This design was run with a modified .lib file in place of the original IHP SG13G2 PDK's. Gate delays, capacitances and power were changed (see the excerpt below), so these are not the results of the original IHP SG13G2. The PDK's .lef, .gds and wire RC files are unchanged.

$ cat config.mk
export PLATFORM = ihp-sg13g2
export DESIGN_NAME = pdm_multi_recv
export DESIGN_NICKNAME = d
export VERILOG_FILES = /design/src/rtl/pdm_multi_recv.sv
export SDC_FILE = /design/constraint.sdc
export NUM_CORES = 1
export LEC_CHECK = 0
export CORE_MARGIN = 20
export CORE_UTILIZATION = 40
export CTS_BUF_LIST = sg13g2_buf_4
export DETAILED_ROUTE_END_ITERATION = 8
export DONT_BUFFER_PORTS = 1
export LIB_FILES = /design/modified/sg13g2_stdcell_typ_1p20V_25C.lib
export PLACE_DENSITY = 0.58
export SLEW_MARGIN = 40
export SYNTH_ARGS = -nofsm -noshare
export SYNTH_HDL_FRONTEND = slang
export SYNTH_SLANG_ARGS = --single-unit
export TNS_END_PERCENT = 20
$ cat constraint.sdc
create_clock -name clk -period 2.9 [get_ports clk]
set_input_delay 0.29 -clock clk [delete_from_list [all_inputs] [get_ports clk]]
set_output_delay 0.29 -clock clk [all_outputs]
set_load 0.01 [all_outputs]
$ cat src/rtl/pdm_multi_recv.sv
// pdm_multi_recv: multi-channel PDM microphone receiver.
// Generates the PDM bit clock from clk with a programmable divider and samples
// every shared data line at the end of each clock phase: the low phase feeds the
// left microphone, the high phase the right one. Each side is deserialised into
// PACK-bit words (first bit received lands in the MSB). All channels are then
// presented together on a valid/ready port, with a sticky flag for dropped sets.
module pdm_multi_recv #(
   parameter int CHANNELS = 2,
   parameter int DIV_W    = 8,
   parameter int PACK     = 8
) (
   input  logic                         clk,
   input  logic                         rst,
   input  logic                         enable,
   input  logic [DIV_W-1:0]             div,
   input  logic [CHANNELS-1:0]          pdm_data,
   output logic                         pdm_clk,
   output logic [2*CHANNELS*PACK-1:0]   out_data,
   output logic                         out_valid,
   input  logic                         out_ready,
   input  logic                         overrun_clr,
   output logic                         overrun
);

   localparam int BCW = (PACK > 1) ? $clog2(PACK) : 1;
   localparam logic [BCW-1:0] LAST_BIT = BCW'(PACK - 1);

   logic [CHANNELS-1:0]        sync_a;
   logic [CHANNELS-1:0]        sync_b;
   logic [DIV_W-1:0]           cnt;
   logic [BCW-1:0]             bit_cnt;
   logic [PACK-1:0]            l_sh [CHANNELS];
   logic [PACK-1:0]            r_sh [CHANNELS];
   logic                       strobe;
   logic                       complete;
   logic [2*CHANNELS*PACK-1:0] word_set;

   // Two-flop synchroniser on the asynchronous microphone data lines
   always_ff @(posedge clk or posedge rst) begin
      if (rst) begin
         sync_a <= '0;
         sync_b <= '0;
      end else begin
         sync_a <= pdm_data;
         sync_b <= sync_a;
      end
   end

   // Sample strobe fires at the end of each half-period; the word set is complete on the last right-side sample
   always_comb begin
      strobe   = enable && (cnt >= div);
      complete = strobe && pdm_clk && (bit_cnt == LAST_BIT);
   end

   // Assemble the outgoing word set, folding in the right-side bit being sampled this very cycle
   always_comb begin
      word_set = '0;
      for (int c = 0; c < CHANNELS; c++) begin
         word_set[(2*c)*PACK +: PACK]   = l_sh[c];
         word_set[(2*c+1)*PACK +: PACK] = (r_sh[c] << 1) | PACK'(sync_b[c]);
      end
   end

   // Divider, bit clock, per-side shift registers and bit counter; disable flushes any partial word
   always_ff @(posedge clk or posedge rst) begin
      if (rst) begin
         pdm_clk <= 1'b0;
         cnt     <= '0;
         bit_cnt <= '0;
         for (int c = 0; c < CHANNELS; c++) begin
            l_sh[c] <= '0;
            r_sh[c] <= '0;
         end
      end else if (!enable) begin
         pdm_clk <= 1'b0;
         cnt     <= '0;
         bit_cnt <= '0;
         for (int c = 0; c < CHANNELS; c++) begin
            l_sh[c] <= '0;
            r_sh[c] <= '0;
         end
      end else if (strobe) begin
         pdm_clk <= ~pdm_clk;
         cnt     <= '0;
         for (int c = 0; c < CHANNELS; c++) begin
            if (!pdm_clk) begin
               l_sh[c] <= (l_sh[c] << 1) | PACK'(sync_b[c]);
            end else begin
               r_sh[c] <= (r_sh[c] << 1) | PACK'(sync_b[c]);
            end
         end
         if (pdm_clk) begin
            bit_cnt <= (bit_cnt == LAST_BIT) ? '0 : bit_cnt + BCW'(1);
         end
      end else begin
         cnt <= cnt + DIV_W'(1);
      end
   end

   // Output register and handshake: load when the slot is free or being drained, otherwise drop and flag overrun
   always_ff @(posedge clk or posedge rst) begin
      if (rst) begin
         out_data  <= '0;
         out_valid <= 1'b0;
         overrun   <= 1'b0;
      end else begin
         if (complete && (!out_valid || out_ready)) begin
            out_data  <= word_set;
            out_valid <= 1'b1;
         end else if (out_valid && out_ready) begin
            out_valid <= 1'b0;
         end
         if (complete && out_valid && !out_ready) begin
            overrun <= 1'b1;
         end else if (overrun_clr) begin
            overrun <= 1'b0;
         end
      end
   end

endmodule

$ cat ihp-sg13g2_excerpts/config.mk
# Some lines of ihp-sg13g2/config.mk
# The design's config.mk overrides what is set with ?=.
export DONT_USE_CELLS += \
sg13g2_lgcp_1 \
sg13g2_sighold \
sg13g2_slgcp_1 \
sg13g2_dfrbp_2
export IO_PLACER_V ?= Metal2
export IO_PLACER_H ?= Metal3
export MIN_ROUTING_LAYER    ?= Metal2
export MAX_ROUTING_LAYER    ?= Metal5
$ cat ihp-sg13g2_excerpts/tech.lef
# Some lines of ihp-sg13g2/lef/sg13g2_tech.lef
LAYER Metal2
  TYPE ROUTING ;
  DIRECTION VERTICAL ;
  PITCH 0.48 ;
  WIDTH 0.20 ;
END Metal2
LAYER Metal3
  TYPE ROUTING ;
  DIRECTION HORIZONTAL ;
  PITCH 0.42 ;
  WIDTH 0.20 ;
END Metal3
LAYER Metal4
  TYPE ROUTING ;
  DIRECTION VERTICAL ;
  PITCH 0.48 ;
  WIDTH 0.20 ;
END Metal4
LAYER Metal5
  TYPE ROUTING ;
  DIRECTION HORIZONTAL ;
  PITCH 0.42 ;
  WIDTH 0.20 ;
END Metal5
# Some lines of ihp-sg13g2/lef/sg13g2_stdcell.lef
SITE CoreSite
  CLASS CORE ;
  SIZE 0.48 BY 3.78 ;
END CoreSite
$ cat ihp-sg13g2_excerpts/setRC.tcl
# Some lines of ihp-sg13g2/setRC.tcl
# Resistance in kohm and capacitance in pF, per um of wire. Final timing uses extracted values instead.
set_layer_rc -layer Metal2 -resistance 2.53519E-03 -capacitance 1.69121E-04
set_layer_rc -layer Metal3 -resistance 1.54329E-03 -capacitance 1.82832E-04
set_layer_rc -layer Metal4 -resistance 6.31424E-04 -capacitance 1.66454E-04
set_layer_rc -layer Metal5 -resistance 6.84051E-04 -capacitance 8.57431E-05
set_wire_rc -signal -resistance 2.07259E-03 -capacitance 1.73072E-04
set_wire_rc -clock -resistance 2.48603E-03 -capacitance 1.44812E-04
$ cat ihp-sg13g2_excerpts/modified/cells.lib
/* Modified .lib (not the original IHP SG13G2 values) */
/* Excerpt of the modified library that the flow read. Cells: for some kinds of gate, the type with
   the most total area after synthesis. Some cells of the worst setup path after layout are
   included. Delay tables are given for some arcs of that path, cut to the rows and columns near its
   slews and loads. Where several tables fit an arc's edges, the slowest sets its delay; tables that
   set no delay on this path are left out. Further tables are examples, with their first few index
   points only. Everything else is left out. */
/* /design/modified/sg13g2_stdcell_typ_1p20V_25C.lib (modified) */
library (sg13g2_stdcell_typ_1p20V_25C) {
  delay_model : table_lookup;
  capacitive_load_unit (1,pf);
  leakage_power_unit : "1pW";
  time_unit : "1ns";
  voltage_unit : "1V";
  nom_voltage : 1.2;
  power_lut_template (POWER_7x7ds1) {
    variable_1 : input_transition_time;
    variable_2 : total_output_net_capacitance;
  }
  lu_table_template (TIMING_DELAY_7x7ds1) {
    variable_1 : input_net_transition;
    variable_2 : total_output_net_capacitance;
  }
  power_lut_template (passive_POWER_7x1ds1) {
    variable_1 : input_transition_time;
  }
  cell (sg13g2_a221oi_1) {
    area : 14.5152;
    cell_leakage_power : 118.392;
    pin (Y) {
      direction : "output";
      function : "!((A1*A2)+(B1*B2)+C1)";
      timing () {
        related_pin : "B1";
        timing_sense : negative_unate;
        timing_type : combinational;
        when : "(A1 * !A2 * B2 * !C1)";
        cell_fall (TIMING_DELAY_7x7ds1) {
          index_1 ("0.0966, 0.174");
          index_2 ("0.001, 0.0234, 0.039");
          values ( \
            "0.0803246, 0.190182, 0.257654", \
            "0.101202, 0.229029, 0.299992" \
          );
        }
      }
    }
    pin (A1) {
      direction : "input";
      capacitance : 0.00320387;
      rise_capacitance : 0.00317655;
      fall_capacitance : 0.0032312;
    }
    pin (A2) {
      direction : "input";
      capacitance : 0.00324267;
      rise_capacitance : 0.00329482;
      fall_capacitance : 0.00319053;
    }
    pin (B1) {
      direction : "input";
      capacitance : 0.00315849;
      rise_capacitance : 0.00314951;
      fall_capacitance : 0.00316748;
    }
    pin (B2) {
      direction : "input";
      capacitance : 0.00326224;
      rise_capacitance : 0.00333207;
      fall_capacitance : 0.00319242;
    }
    pin (C1) {
      direction : "input";
      capacitance : 0.00308437;
      rise_capacitance : 0.00316804;
      fall_capacitance : 0.0030007;
    }
  }
  cell (sg13g2_and2_1) {
    area : 9.072;
    cell_leakage_power : 181.645;
    pin (X) {
      direction : "output";
      function : "(A*B)";
      timing () {
        related_pin : "A";
        timing_sense : positive_unate;
        timing_type : combinational;
        cell_rise (TIMING_DELAY_7x7ds1) {
          index_1 ("0.0186, 0.0966");
          index_2 ("0.001, 0.0234, 0.039");
          values ( \
            "0.0510491, 0.104013, 0.137664", \
            "0.0758351, 0.129549, 0.163141" \
          );
        }
      }
    }
    pin (A) {
      direction : "input";
      capacitance : 0.00343246;
      rise_capacitance : 0.0034349;
      fall_capacitance : 0.00343;
    }
    pin (B) {
      direction : "input";
      capacitance : 0.00342376;
      rise_capacitance : 0.00349583;
      fall_capacitance : 0.0033517;
    }
  }
  cell (sg13g2_buf_1) {
    area : 7.2576;
    pin (X) {
      direction : "output";
      function : "A";
      timing () {
        related_pin : "A";
        timing_sense : positive_unate;
        timing_type : combinational;
        cell_rise (TIMING_DELAY_7x7ds1) {
          index_1 ("0.0186, 0.0966, 0.174");
          index_2 ("0.001, 0.0234, 0.039");
          values ( \
            "0.0407547, 0.0945583, 0.130291", \
            "0.0680389, 0.122367, 0.158157", \
            "0.0851062, 0.140039, 0.175761" \
          );
        }
      }
    }
    pin (A) {
      direction : "input";
      capacitance : 0.00212759;
      rise_capacitance : 0.00215517;
      fall_capacitance : 0.00210001;
    }
  }
  cell (sg13g2_buf_16) {
    area : 45.36;
    cell_leakage_power : 1066.75;
    pin (X) {
      direction : "output";
      function : "A";
    }
    pin (A) {
      direction : "input";
      capacitance : 0.0160269;
      rise_capacitance : 0.0162957;
      fall_capacitance : 0.0157582;
    }
  }
  cell (sg13g2_dfrbpq_1) {
    area : 48.9888;
    cell_leakage_power : 413.518;
    pin (Q) {
      direction : "output";
      function : "IQ";
      timing () {
        related_pin : "CLK";
        timing_sense : non_unate;
        timing_type : rising_edge;
        cell_rise (TIMING_DELAY_7x7ds1) {
          index_1 ("0.0186, 0.0966, 0.174");
          index_2 ("0.0234, 0.039, 0.0648");
          values ( \
            "0.194969, 0.233087, 0.296333", \
            "0.228538, 0.266758, 0.329688", \
            "0.25102, 0.28923, 0.352151" \
          );
        }
      }
    }
    pin (CLK) {
      direction : "input";
      capacitance : 0.00387755;
      rise_capacitance : 0.00415709;
      fall_capacitance : 0.00355142;
      internal_power () {
        rise_power (passive_POWER_7x1ds1) {
          index_1 ("0.0186, 0.0966, 0.174");
          values ( \
            "0.00773276, 0.00746235, 0.00748083" \
          );
        }
      }
    }
    pin (D) {
      direction : "input";
      capacitance : 0.00198747;
      rise_capacitance : 0.00197334;
      fall_capacitance : 0.00200161;
    }
    pin (RESET_B) {
      direction : "input";
      capacitance : 0.00712132;
      rise_capacitance : 0.00713523;
      fall_capacitance : 0.00710973;
    }
    ff (IQ,IQN) {
      clear : "RESET_B'";
      clocked_on : "CLK";
      next_state : "D";
    }
  }
  cell (sg13g2_inv_1) {
    area : 5.4432;
    cell_leakage_power : 67.4134;
    pin (Y) {
      direction : "output";
      function : "!(A)";
      timing () {
        related_pin : "A";
        timing_sense : negative_unate;
        timing_type : combinational;
        cell_fall (TIMING_DELAY_7x7ds1) {
          index_1 ("0.0186, 0.0966, 0.174");
          index_2 ("0.001, 0.0234");
          values ( \
            "0.0161059, 0.05844", \
            "0.0321442, 0.0954585", \
            "0.0408295, 0.123035" \
          );
        }
      }
    }
    pin (A) {
      direction : "input";
      capacitance : 0.0031542;
      rise_capacitance : 0.00321112;
      fall_capacitance : 0.00309728;
    }
  }
  cell (sg13g2_mux2_1) {
    area : 18.144;
    cell_leakage_power : 199.535;
    pin (X) {
      direction : "output";
      function : "(!S*A0)+(S*A1)";
      timing () {
        related_pin : "A0";
        timing_sense : positive_unate;
        timing_type : combinational;
        cell_rise (TIMING_DELAY_7x7ds1) {
          index_1 ("0.0186, 0.0966, 0.174");
          index_2 ("0.001, 0.0234, 0.039");
          values ( \
            "0.074652, 0.141382, 0.183326", \
            "0.108209, 0.175254, 0.217289", \
            "0.131045, 0.198933, 0.241104" \
          );
        }
      }
      internal_power () {
        related_pin : "S";
        rise_power (POWER_7x7ds1) {
          index_1 ("0.0186, 0.0966");
          index_2 ("0.001, 0.0234, 0.039");
          values ( \
            "0.00807833, 0.00841706, 0.00844153", \
            "0.00799703, 0.00831859, 0.00837057" \
          );
        }
      }
    }
    pin (A0) {
      direction : "input";
      capacitance : 0.00386496;
      rise_capacitance : 0.00392398;
      fall_capacitance : 0.00380593;
    }
    pin (A1) {
      direction : "input";
      capacitance : 0.00400961;
      rise_capacitance : 0.00406839;
      fall_capacitance : 0.00395082;
    }
    pin (S) {
      direction : "input";
      capacitance : 0.00701993;
      rise_capacitance : 0.00708426;
      fall_capacitance : 0.0069556;
    }
  }
  cell (sg13g2_nand2_1) {
    area : 7.2576;
    cell_leakage_power : 96.6823;
    pin (Y) {
      direction : "output";
      function : "!(A*B)";
    }
    pin (A) {
      direction : "input";
      capacitance : 0.00308795;
      rise_capacitance : 0.00313257;
      fall_capacitance : 0.00304332;
    }
    pin (B) {
      direction : "input";
      capacitance : 0.00318659;
      rise_capacitance : 0.00331275;
      fall_capacitance : 0.00306041;
    }
  }
  cell (sg13g2_nand3_1) {
    area : 9.072;
    pin (Y) {
      direction : "output";
      function : "!(A*B*C)";
      timing () {
        related_pin : "C";
        timing_sense : negative_unate;
        timing_type : combinational;
        cell_fall (TIMING_DELAY_7x7ds1) {
          index_1 ("0.0966, 0.174");
          index_2 ("0.001, 0.0234");
          values ( \
            "0.0679722, 0.183486", \
            "0.081909, 0.20515" \
          );
        }
      }
    }
    pin (A) {
      direction : "input";
      capacitance : 0.00308135;
      rise_capacitance : 0.00311984;
      fall_capacitance : 0.00304287;
    }
    pin (B) {
      direction : "input";
      capacitance : 0.00322015;
      rise_capacitance : 0.00333295;
      fall_capacitance : 0.00310735;
    }
    pin (C) {
      direction : "input";
      capacitance : 0.00318771;
      rise_capacitance : 0.00331727;
      fall_capacitance : 0.00305816;
    }
  }
  cell (sg13g2_nor2_1) {
    area : 7.2576;
    cell_leakage_power : 54.7295;
    pin (Y) {
      direction : "output";
      function : "!(A+B)";
      timing () {
        related_pin : "A";
        timing_sense : negative_unate;
        timing_type : combinational;
        cell_rise (TIMING_DELAY_7x7ds1) {
          index_1 ("0.0186, 0.0966");
          index_2 ("0.001, 0.0234, 0.039");
          values ( \
            "0.0302025, 0.1245, 0.189141", \
            "0.0472396, 0.146909, 0.211767" \
          );
        }
      }
    }
    pin (A) {
      direction : "input";
      capacitance : 0.00325353;
      rise_capacitance : 0.00322303;
      fall_capacitance : 0.00328402;
    }
    pin (B) {
      direction : "input";
      capacitance : 0.00312339;
      rise_capacitance : 0.00320226;
      fall_capacitance : 0.00304451;
    }
  }
  cell (sg13g2_o21ai_1) {
    area : 9.072;
    cell_leakage_power : 155.767;
    pin (Y) {
      direction : "output";
      function : "!((A1+A2)*B1)";
      timing () {
        related_pin : "A1";
        timing_sense : negative_unate;
        timing_type : combinational;
        cell_rise (TIMING_DELAY_7x7ds1) {
          index_1 ("0.0966, 0.174");
          index_2 ("0.001, 0.0234, 0.039");
          values ( \
            "0.102023, 0.273954, 0.389129", \
            "0.121856, 0.303629, 0.419225" \
          );
        }
      }
      timing () {
        related_pin : "B1";
        timing_sense : negative_unate;
        timing_type : combinational;
        when : "(!A1 * A2)";
        cell_rise (TIMING_DELAY_7x7ds1) {
          index_1 ("0.0186, 0.0966");
          index_2 ("0.001, 0.0234");
          values ( \
            "0.0280461, 0.111133", \
            "0.0534914, 0.157564" \
          );
        }
      }
      internal_power () {
        related_pin : "B1";
        rise_power (POWER_7x7ds1) {
          index_1 ("0.0186, 0.0966");
          index_2 ("0.001, 0.0234, 0.039");
          values ( \
            "0.00144996, 0.00188966, 0.00188313", \
            "0.00131865, 0.00168758, 0.00172094" \
          );
        }
      }
    }
    pin (A1) {
      direction : "input";
      capacitance : 0.00320297;
      rise_capacitance : 0.00329097;
      fall_capacitance : 0.00311497;
    }
    pin (A2) {
      direction : "input";
      capacitance : 0.00317357;
      rise_capacitance : 0.00335116;
      fall_capacitance : 0.00299598;
    }
    pin (B1) {
      direction : "input";
      capacitance : 0.00304915;
      rise_capacitance : 0.00313464;
      fall_capacitance : 0.00296366;
    }
  }
  cell (sg13g2_or2_1) {
    area : 9.072;
    cell_leakage_power : 111.448;
    pin (X) {
      direction : "output";
      function : "(A+B)";
      timing () {
        related_pin : "A";
        timing_sense : positive_unate;
        timing_type : combinational;
        cell_rise (TIMING_DELAY_7x7ds1) {
          index_1 ("0.0186, 0.0966");
          index_2 ("0.001, 0.0234");
          values ( \
            "0.054112, 0.117447", \
            "0.0897892, 0.153627" \
          );
        }
      }
    }
    pin (A) {
      direction : "input";
      capacitance : 0.00249344;
      rise_capacitance : 0.00248389;
      fall_capacitance : 0.00250297;
    }
    pin (B) {
      direction : "input";
      capacitance : 0.00232009;
      rise_capacitance : 0.00237245;
      fall_capacitance : 0.00226772;
    }
  }
  cell (sg13g2_xnor2_1) {
    area : 14.5152;
    cell_leakage_power : 144.128;
    pin (Y) {
      direction : "output";
      function : "!(A^B)";
      timing () {
        related_pin : "A";
        timing_sense : non_unate;
        timing_type : combinational;
        cell_rise (TIMING_DELAY_7x7ds1) {
          index_1 ("0.0186, 0.0966");
          index_2 ("0.001, 0.0234");
          values ( \
            "0.0440608, 0.150996", \
            "0.0663696, 0.177052" \
          );
        }
      }
    }
    pin (A) {
      direction : "input";
      capacitance : 0.00758942;
      rise_capacitance : 0.00763422;
      fall_capacitance : 0.00754461;
    }
    pin (B) {
      direction : "input";
      capacitance : 0.00686922;
      rise_capacitance : 0.00689797;
      fall_capacitance : 0.00684046;
    }
  }
}
# results with the modified .lib
# After elaboration in Yosys (flattened, before gate mapping)
# Cells that the tools add are included.
# classes
n_addsub	2
n_mul	0
n_div	0
order_cmp	1
eq_ne	4
n_shift	0
mux	20
bitwise	5
n_reduce_logical	14
# op_table
op	count
2-to-1 mux 8 bit	5
2-to-1 mux 16 bit	2
OR 8 x 1 -> 8 bit	4
2-to-1 mux 15 bit	2
2-to-1 mux 3 bit	4
adder 8 x 1 -> 8 bit, second input constant	1
>= comparator 8 bit	1
logical AND 1 bit	7
2-to-1 mux 7 bit	1
2-to-1 mux 1 bit	6
!= test 2 x 1 -> 1 bit, second input constant	2
AND reduction 2 bit	2
nonzero test 2 bit	2
adder 3 x 1 -> 3 bit, second input constant	1
== test 3 bit, second input constant	1
zero test 1 bit	2
!= test 2 bit, second input constant	1
logical OR 1 bit	1
NOT 1 bit	1
# totals
register_bits	80
latchBits	0
mem_bits_rw	0
mem_bits_ro	0
memories	0

# Logic depth before layout (Yosys ltp)
# depth
word_depth	7
ltp_mapped	9
ltp_nobuf	6

# Worst setup path after synthesis
# Ideal clock, no wire load.
# synth_path
kind	input to register
from	in div[0]
to	reg l_sh[0] (netlist bit)
t_arrival_ns	1.102
setup_slack_ns	1.691
path_stages	8
n_path_buf	2
path_cell_list	nor2b_1 a221oi_1 a221oi_1 o21ai_1 nand2b_1 buf_4 buf_16 mux2_1
# synth_via
elab_chain_cells	4
# synth_lines
item	line	source
start: declaration	15	input logic [DIV_W-1:0] div,
>= comparator 8 bit	51	strobe = enable && (cnt >= div);
logical AND 1 bit	51	
!= test 2 x 1 -> 1 bit (no line)	n/a	
AND reduction 2 bit (no line)	n/a	
end signal: indexed assignment	87	l_sh[c] <= (l_sh[c] << 1) | PACK'(sync_b[c]);
end: declaration	32	logic [PACK-1:0] l_sh [CHANNELS];
# Every way passes these cells.
# A chain may end at the register's enable or synchronous reset.

# Worst setup path after layout
# layout_path
from	reg cnt[1]
to	reg r_sh[6] (netlist bit)
# layout_via
elab_chain_cells	4
# layout_lines
item	line	source
start: declaration	30	logic [DIV_W-1:0] cnt;
start signal: assignment	96	cnt <= cnt + DIV_W'(1);
>= comparator 8 bit	51	
logical AND 1 bit	51	
!= test 2 x 1 -> 1 bit (no line)	n/a	
AND reduction 2 bit (no line)	n/a	
end signal: indexed assignment	89	r_sh[c] <= (r_sh[c] << 1) | PACK'(sync_b[c]);
end: declaration	33	logic [PACK-1:0] r_sh [CHANNELS];
# Every way passes these cells.

# The excerpt's cells in the synthesized netlist
# synth_cell_usage
cell_type	count	area_um2
dfrbpq_1	80	3919.1
mux2_1	48	870.9
o21ai_1	21	190.5
buf_16	4	181.4
and2_1	19	172.4
nand2_1	21	152.4
nand3_1	13	117.9
nor2_1	12	87.1
xnor2_1	5	72.6
buf_1	8	58.1
inv_1	7	38.1
a221oi_1	2	29.0
or2_1	1	9.1
other types (13)	35	379.2
total	276	6277.8

# Worst setup path after layout, arc by arc
# Loads are pin plus wire capacitance. Wire resistance can move a delay away from a plain table lookup.
# layout_path_start
kind	register to register
launch_clock_arrival_ns	0.2223
# layout_arcs
cell_type	arc	edge_in_out	input_wire_delay_ns	input_slew_ns	fanout	load_cap_pF	arc_delay_ns	out_arrival_ns
dfrbpq_1	CLK->Q	rise->rise	0.0000	0.0372	4	0.0259	0.2088	0.4311
inv_1	A->Y	rise->fall	0.0004	0.0976	2	0.0072	0.0499	0.4814
a221oi_1	B2->Y	fall->rise	0.0000	0.0338	1	0.0045	0.1496	0.6311
a221oi_1	B1->Y	rise->fall	0.0000	0.1285	2	0.0071	0.1210	0.7521
o21ai_1	A1->Y	fall->rise	0.0000	0.0992	2	0.0114	0.1829	0.9350
buf_1	A->X	rise->rise	0.0001	0.1563	8	0.0357	0.1638	1.0990
buf_1	A->X	rise->rise	0.0005	0.1241	7	0.0272	0.1372	1.2368
buf_1	A->X	rise->rise	0.0002	0.0962	8	0.0326	0.1432	1.3802
buf_1	A->X	rise->rise	0.0004	0.1139	8	0.0332	0.1485	1.5291
nand3_1	C->Y	rise->fall	0.0004	0.1156	1	0.0035	0.0843	1.6138
o21ai_1	B1->Y	fall->rise	0.0000	0.0483	1	0.0042	0.0507	1.6645
# layout_path_end
t_arrival_ns	1.6646
required_ns	3.0039
setup_slack_ns	1.3394

# results with the modified .lib
==> impl_metrics.toml <==
[outcome]
status = "finished, violations left"
violations = "fanout limit"

[detailed_routing]
drt_pre_antenna_iters = 4
vias_per_cell = 6.31
drt_iter0_drc = 46
dr_total_vias = 1900
drc = 0
routedWlPerCell_um = 28.5
ant_nets = 0
drt-total-wl_mm = 8.57

[clock_network]
post-cts-setup-buffers = 0
insertion_delay_ns = 0.22
cts-hold-fix-buffers = 0
ctsResizeCount = 0
clk_pin_slew_worst_paths_ns = 0.04
clk_path_buf_depth = 2
cts-root-buf = "buf_4"
cts_tree = "done"
h-tree-depth = 4
cts.sinks = 80
cts_made_buffers = 17

[floorplanning]
num_io_pins = 50
nWellTaps = 0
fp.coreArea_um2 = 15100
die-area_um2 = 27300
rows = 32
die_x_um = 165
floorplan.initialDensity_pct = 41.6
die_y_um = 165

[sta]
drv_fanout = 1
fin_skew_ns = 0.00376
timing_max_transition_violations_final = 0
fin_setup_tns_ns = 0
tightestPinTransition_ns = 0.249
min_period_ns = 1.56
max_freq_mhz = 641
period_share_pct = 53.8
hold_viol_final = 0
rsz0062_at_grt = "no"
slew_headroom_pct = 90.1
setup_ws_ns = 1.34
finalSetupViolations = 0

[place]
dp_slack_ns = 1.25
post-dp-hpwl_mm = 6.43
gp_congestion = 0.506
port_buffers = 0

[synthesis]
synth_top_area_share_pct = 62.4
synth_area_leader_cell = "dfrbpq_1"
synth_seq_cells = 80
synth_common_cells = "80 x dfrbpq_1, 48 x mux2_1, 21 x nand2_1, 21 x o21ai_1, 19 x and2_1"
yosysSeqAreaShare_pct = 62.4
syn_area_um2 = 6280
syn-instance-count = 276
ys_types = 26
synth_ff_type = "dfrbpq_1"
ys_warn_count = 1
yosysMostFrequentCell = "dfrbpq_1"
synth.net_count = 291
avgSynthCellArea_um2 = 22.7
synthTopCellsByArea = "dfrbpq_1 62%, mux2_1 14%, o21ai_1 3.0%"

[worst_setup_path]
worstRegToRegCells = 10
reg2reg_from = "cnt[1]$_DFF_PP0_"
crit_fanout = 8
crit_end = "r_sh[6]$_DFFE_PP0P_"
critPathRequiredTime_ns = 3.00
critPathArrivalTime_ns = 1.66
startpoint_type = "register"
crit_path_end_kind = "register"
startpoint = "cnt[1]$_DFF_PP0_"
path_class = "reg2reg"
timing.rr.end = "r_sh[6]$_DFFE_PP0P_"
rrSetupSlack_ns = 1.34

[hold_path]
min_path_type = "in2reg"

[global_route]
antenna_found_initial = 0
grt.total_usage_pct = 4.59
grt_pass1_vias = 2071
grt_max_degree = 45
grt_overflow_total = 0
grt_pass1_wl_mm = 13.7

[final_layout]
n_fill_cell = 872
drive_gt1_share_pct = 6.31
n_antenna_cell = 0
final_nets = 318
area_delta_synth_final_pct = 1.99
finish.utilization_pct = 42.4

[pwr]
ir_drop_v = 0.00252
p_leak_nw = 742
pwr_density_cell_nw_per_um2 = 235

[job]
max_cap_violations = 0
## logic make-up (layout without fill, tap and decap cells)
logic type	Yosys count	count (layout)	synth area share (%)
xor+xnor	9	9	2.08
simple gates	88	88	12.0
flops	80	80	62.4
compound gates	27	27	4.19
buf+inv	24	49	5.43
mux	48	48	13.9
## layout by cell type (no fill, tap or decap)
cell / netlist / layout
a21o_1: 2 / 2
a21oi_1: 2 / 2
a221oi_1: 2 / 2
and2_1: 19 / 19
buf_1: 8 / 24
buf_4: 1 / 17
dfrbpq_1: 80 / 80
inv_1: 7 / 7
inv_2: 1 / 1
mux2_1: 48 / 48
nand2_1: 21 / 21
nand2b_1: 9 / 9
nand2b_2: 1 / 1
nand3_1: 13 / 13
nand4_1: 3 / 3
nor2_1: 12 / 12
nor2b_1: 6 / 6
nor3_1: 1 / 1
nor4_1: 2 / 2
o21ai_1: 21 / 21
or2_1: 1 / 1
xnor2_1: 5 / 5
xor2_1: 4 / 4
## worst min path at each step
| stage | from | endpoint | depth (start not counted) |
|---|---|---|---|
| after CTS | pdm_data[0] | sync_a[0]$_DFF_PP0_ | 0 |
| after floorplan | sync_a[0]$_DFF_PP0_ | sync_b[0]$_DFF_PP0_ | 0 |
| after detailed placement | sync_a[1]$_DFF_PP0_ | sync_b[1]$_DFF_PP0_ | 0 |
| after global routing | pdm_data[0] | sync_a[0]$_DFF_PP0_ | 0 |
| after global placement | sync_a[0]$_DFF_PP0_ | sync_b[0]$_DFF_PP0_ | 0 |
| final | pdm_data[0] | sync_a[0]$_DFF_PP0_ | 0 |
## worst max-delay path, cell delays in order (launching register included)
cell	delay, ns
dfrbpq_1	0.21
inv_1	0.05
a221oi_1	0.15
a221oi_1	0.12
o21ai_1	0.18
buf_1	0.16
buf_1	0.14
buf_1	0.14
buf_1	0.15
nand3_1	0.08
o21ai_1	0.05
## final cells by class
class                      count  area (um^2)  share of cell area, %
sequential                    80         3920                   61.2
clock buffer                  17          247                   3.85
timing repair buffer          24          174                   2.72
multi-input combinational    172         2020                   31.5
inverter                       8         45.4                  0.708
## per-layer routing
| layer | part of all wire, % | GRT usage [%] | wire (um) |
|---|---|---|---|
| Metal3 | 48 | 8.03 | 4100 |
| Metal4 | 0.34 | 0 | 29 |
| Metal2 | 52 | 10.6 | 4440 |
| Metal5 | 0 | 0 | 0 |
## per-stage QoR
stage | hold slack, ns | cell area [um^2] | instances | power [mW]
2_1_floorplan | 0.163 | 6280 | 276 | 1.10
3_3_place_gp | 0.164 | 6160 | 284 | 1.10
3_5_place_dp | 0.163 | 6160 | 284 | 1.10
4_1_cts | 0.0730 | 6400 | 301 | 1.52
5_1_grt | 0.0503 | 6400 | 301 | 1.57
6_report | 0.0872 | 6400 | 301 | 1.50
## power by group
group	internal (mW)	switching [mW]	total, mW
clock network	0.152	0.265	0.418
registers	1.05	0.00420	1.05
logic	0.00967	0.0257	0.0354
## state kept, by name, summed over array words and instances (netlist names)
signal / count
r_sh: 14
sync_b: 2
l_sh: 16
out_valid: 1
out_data: 32
pdm_clk: 1
cnt: 8
sync_a: 2
bit_cnt: 3
overrun: 1
Power figures use the tool's default switching activity.
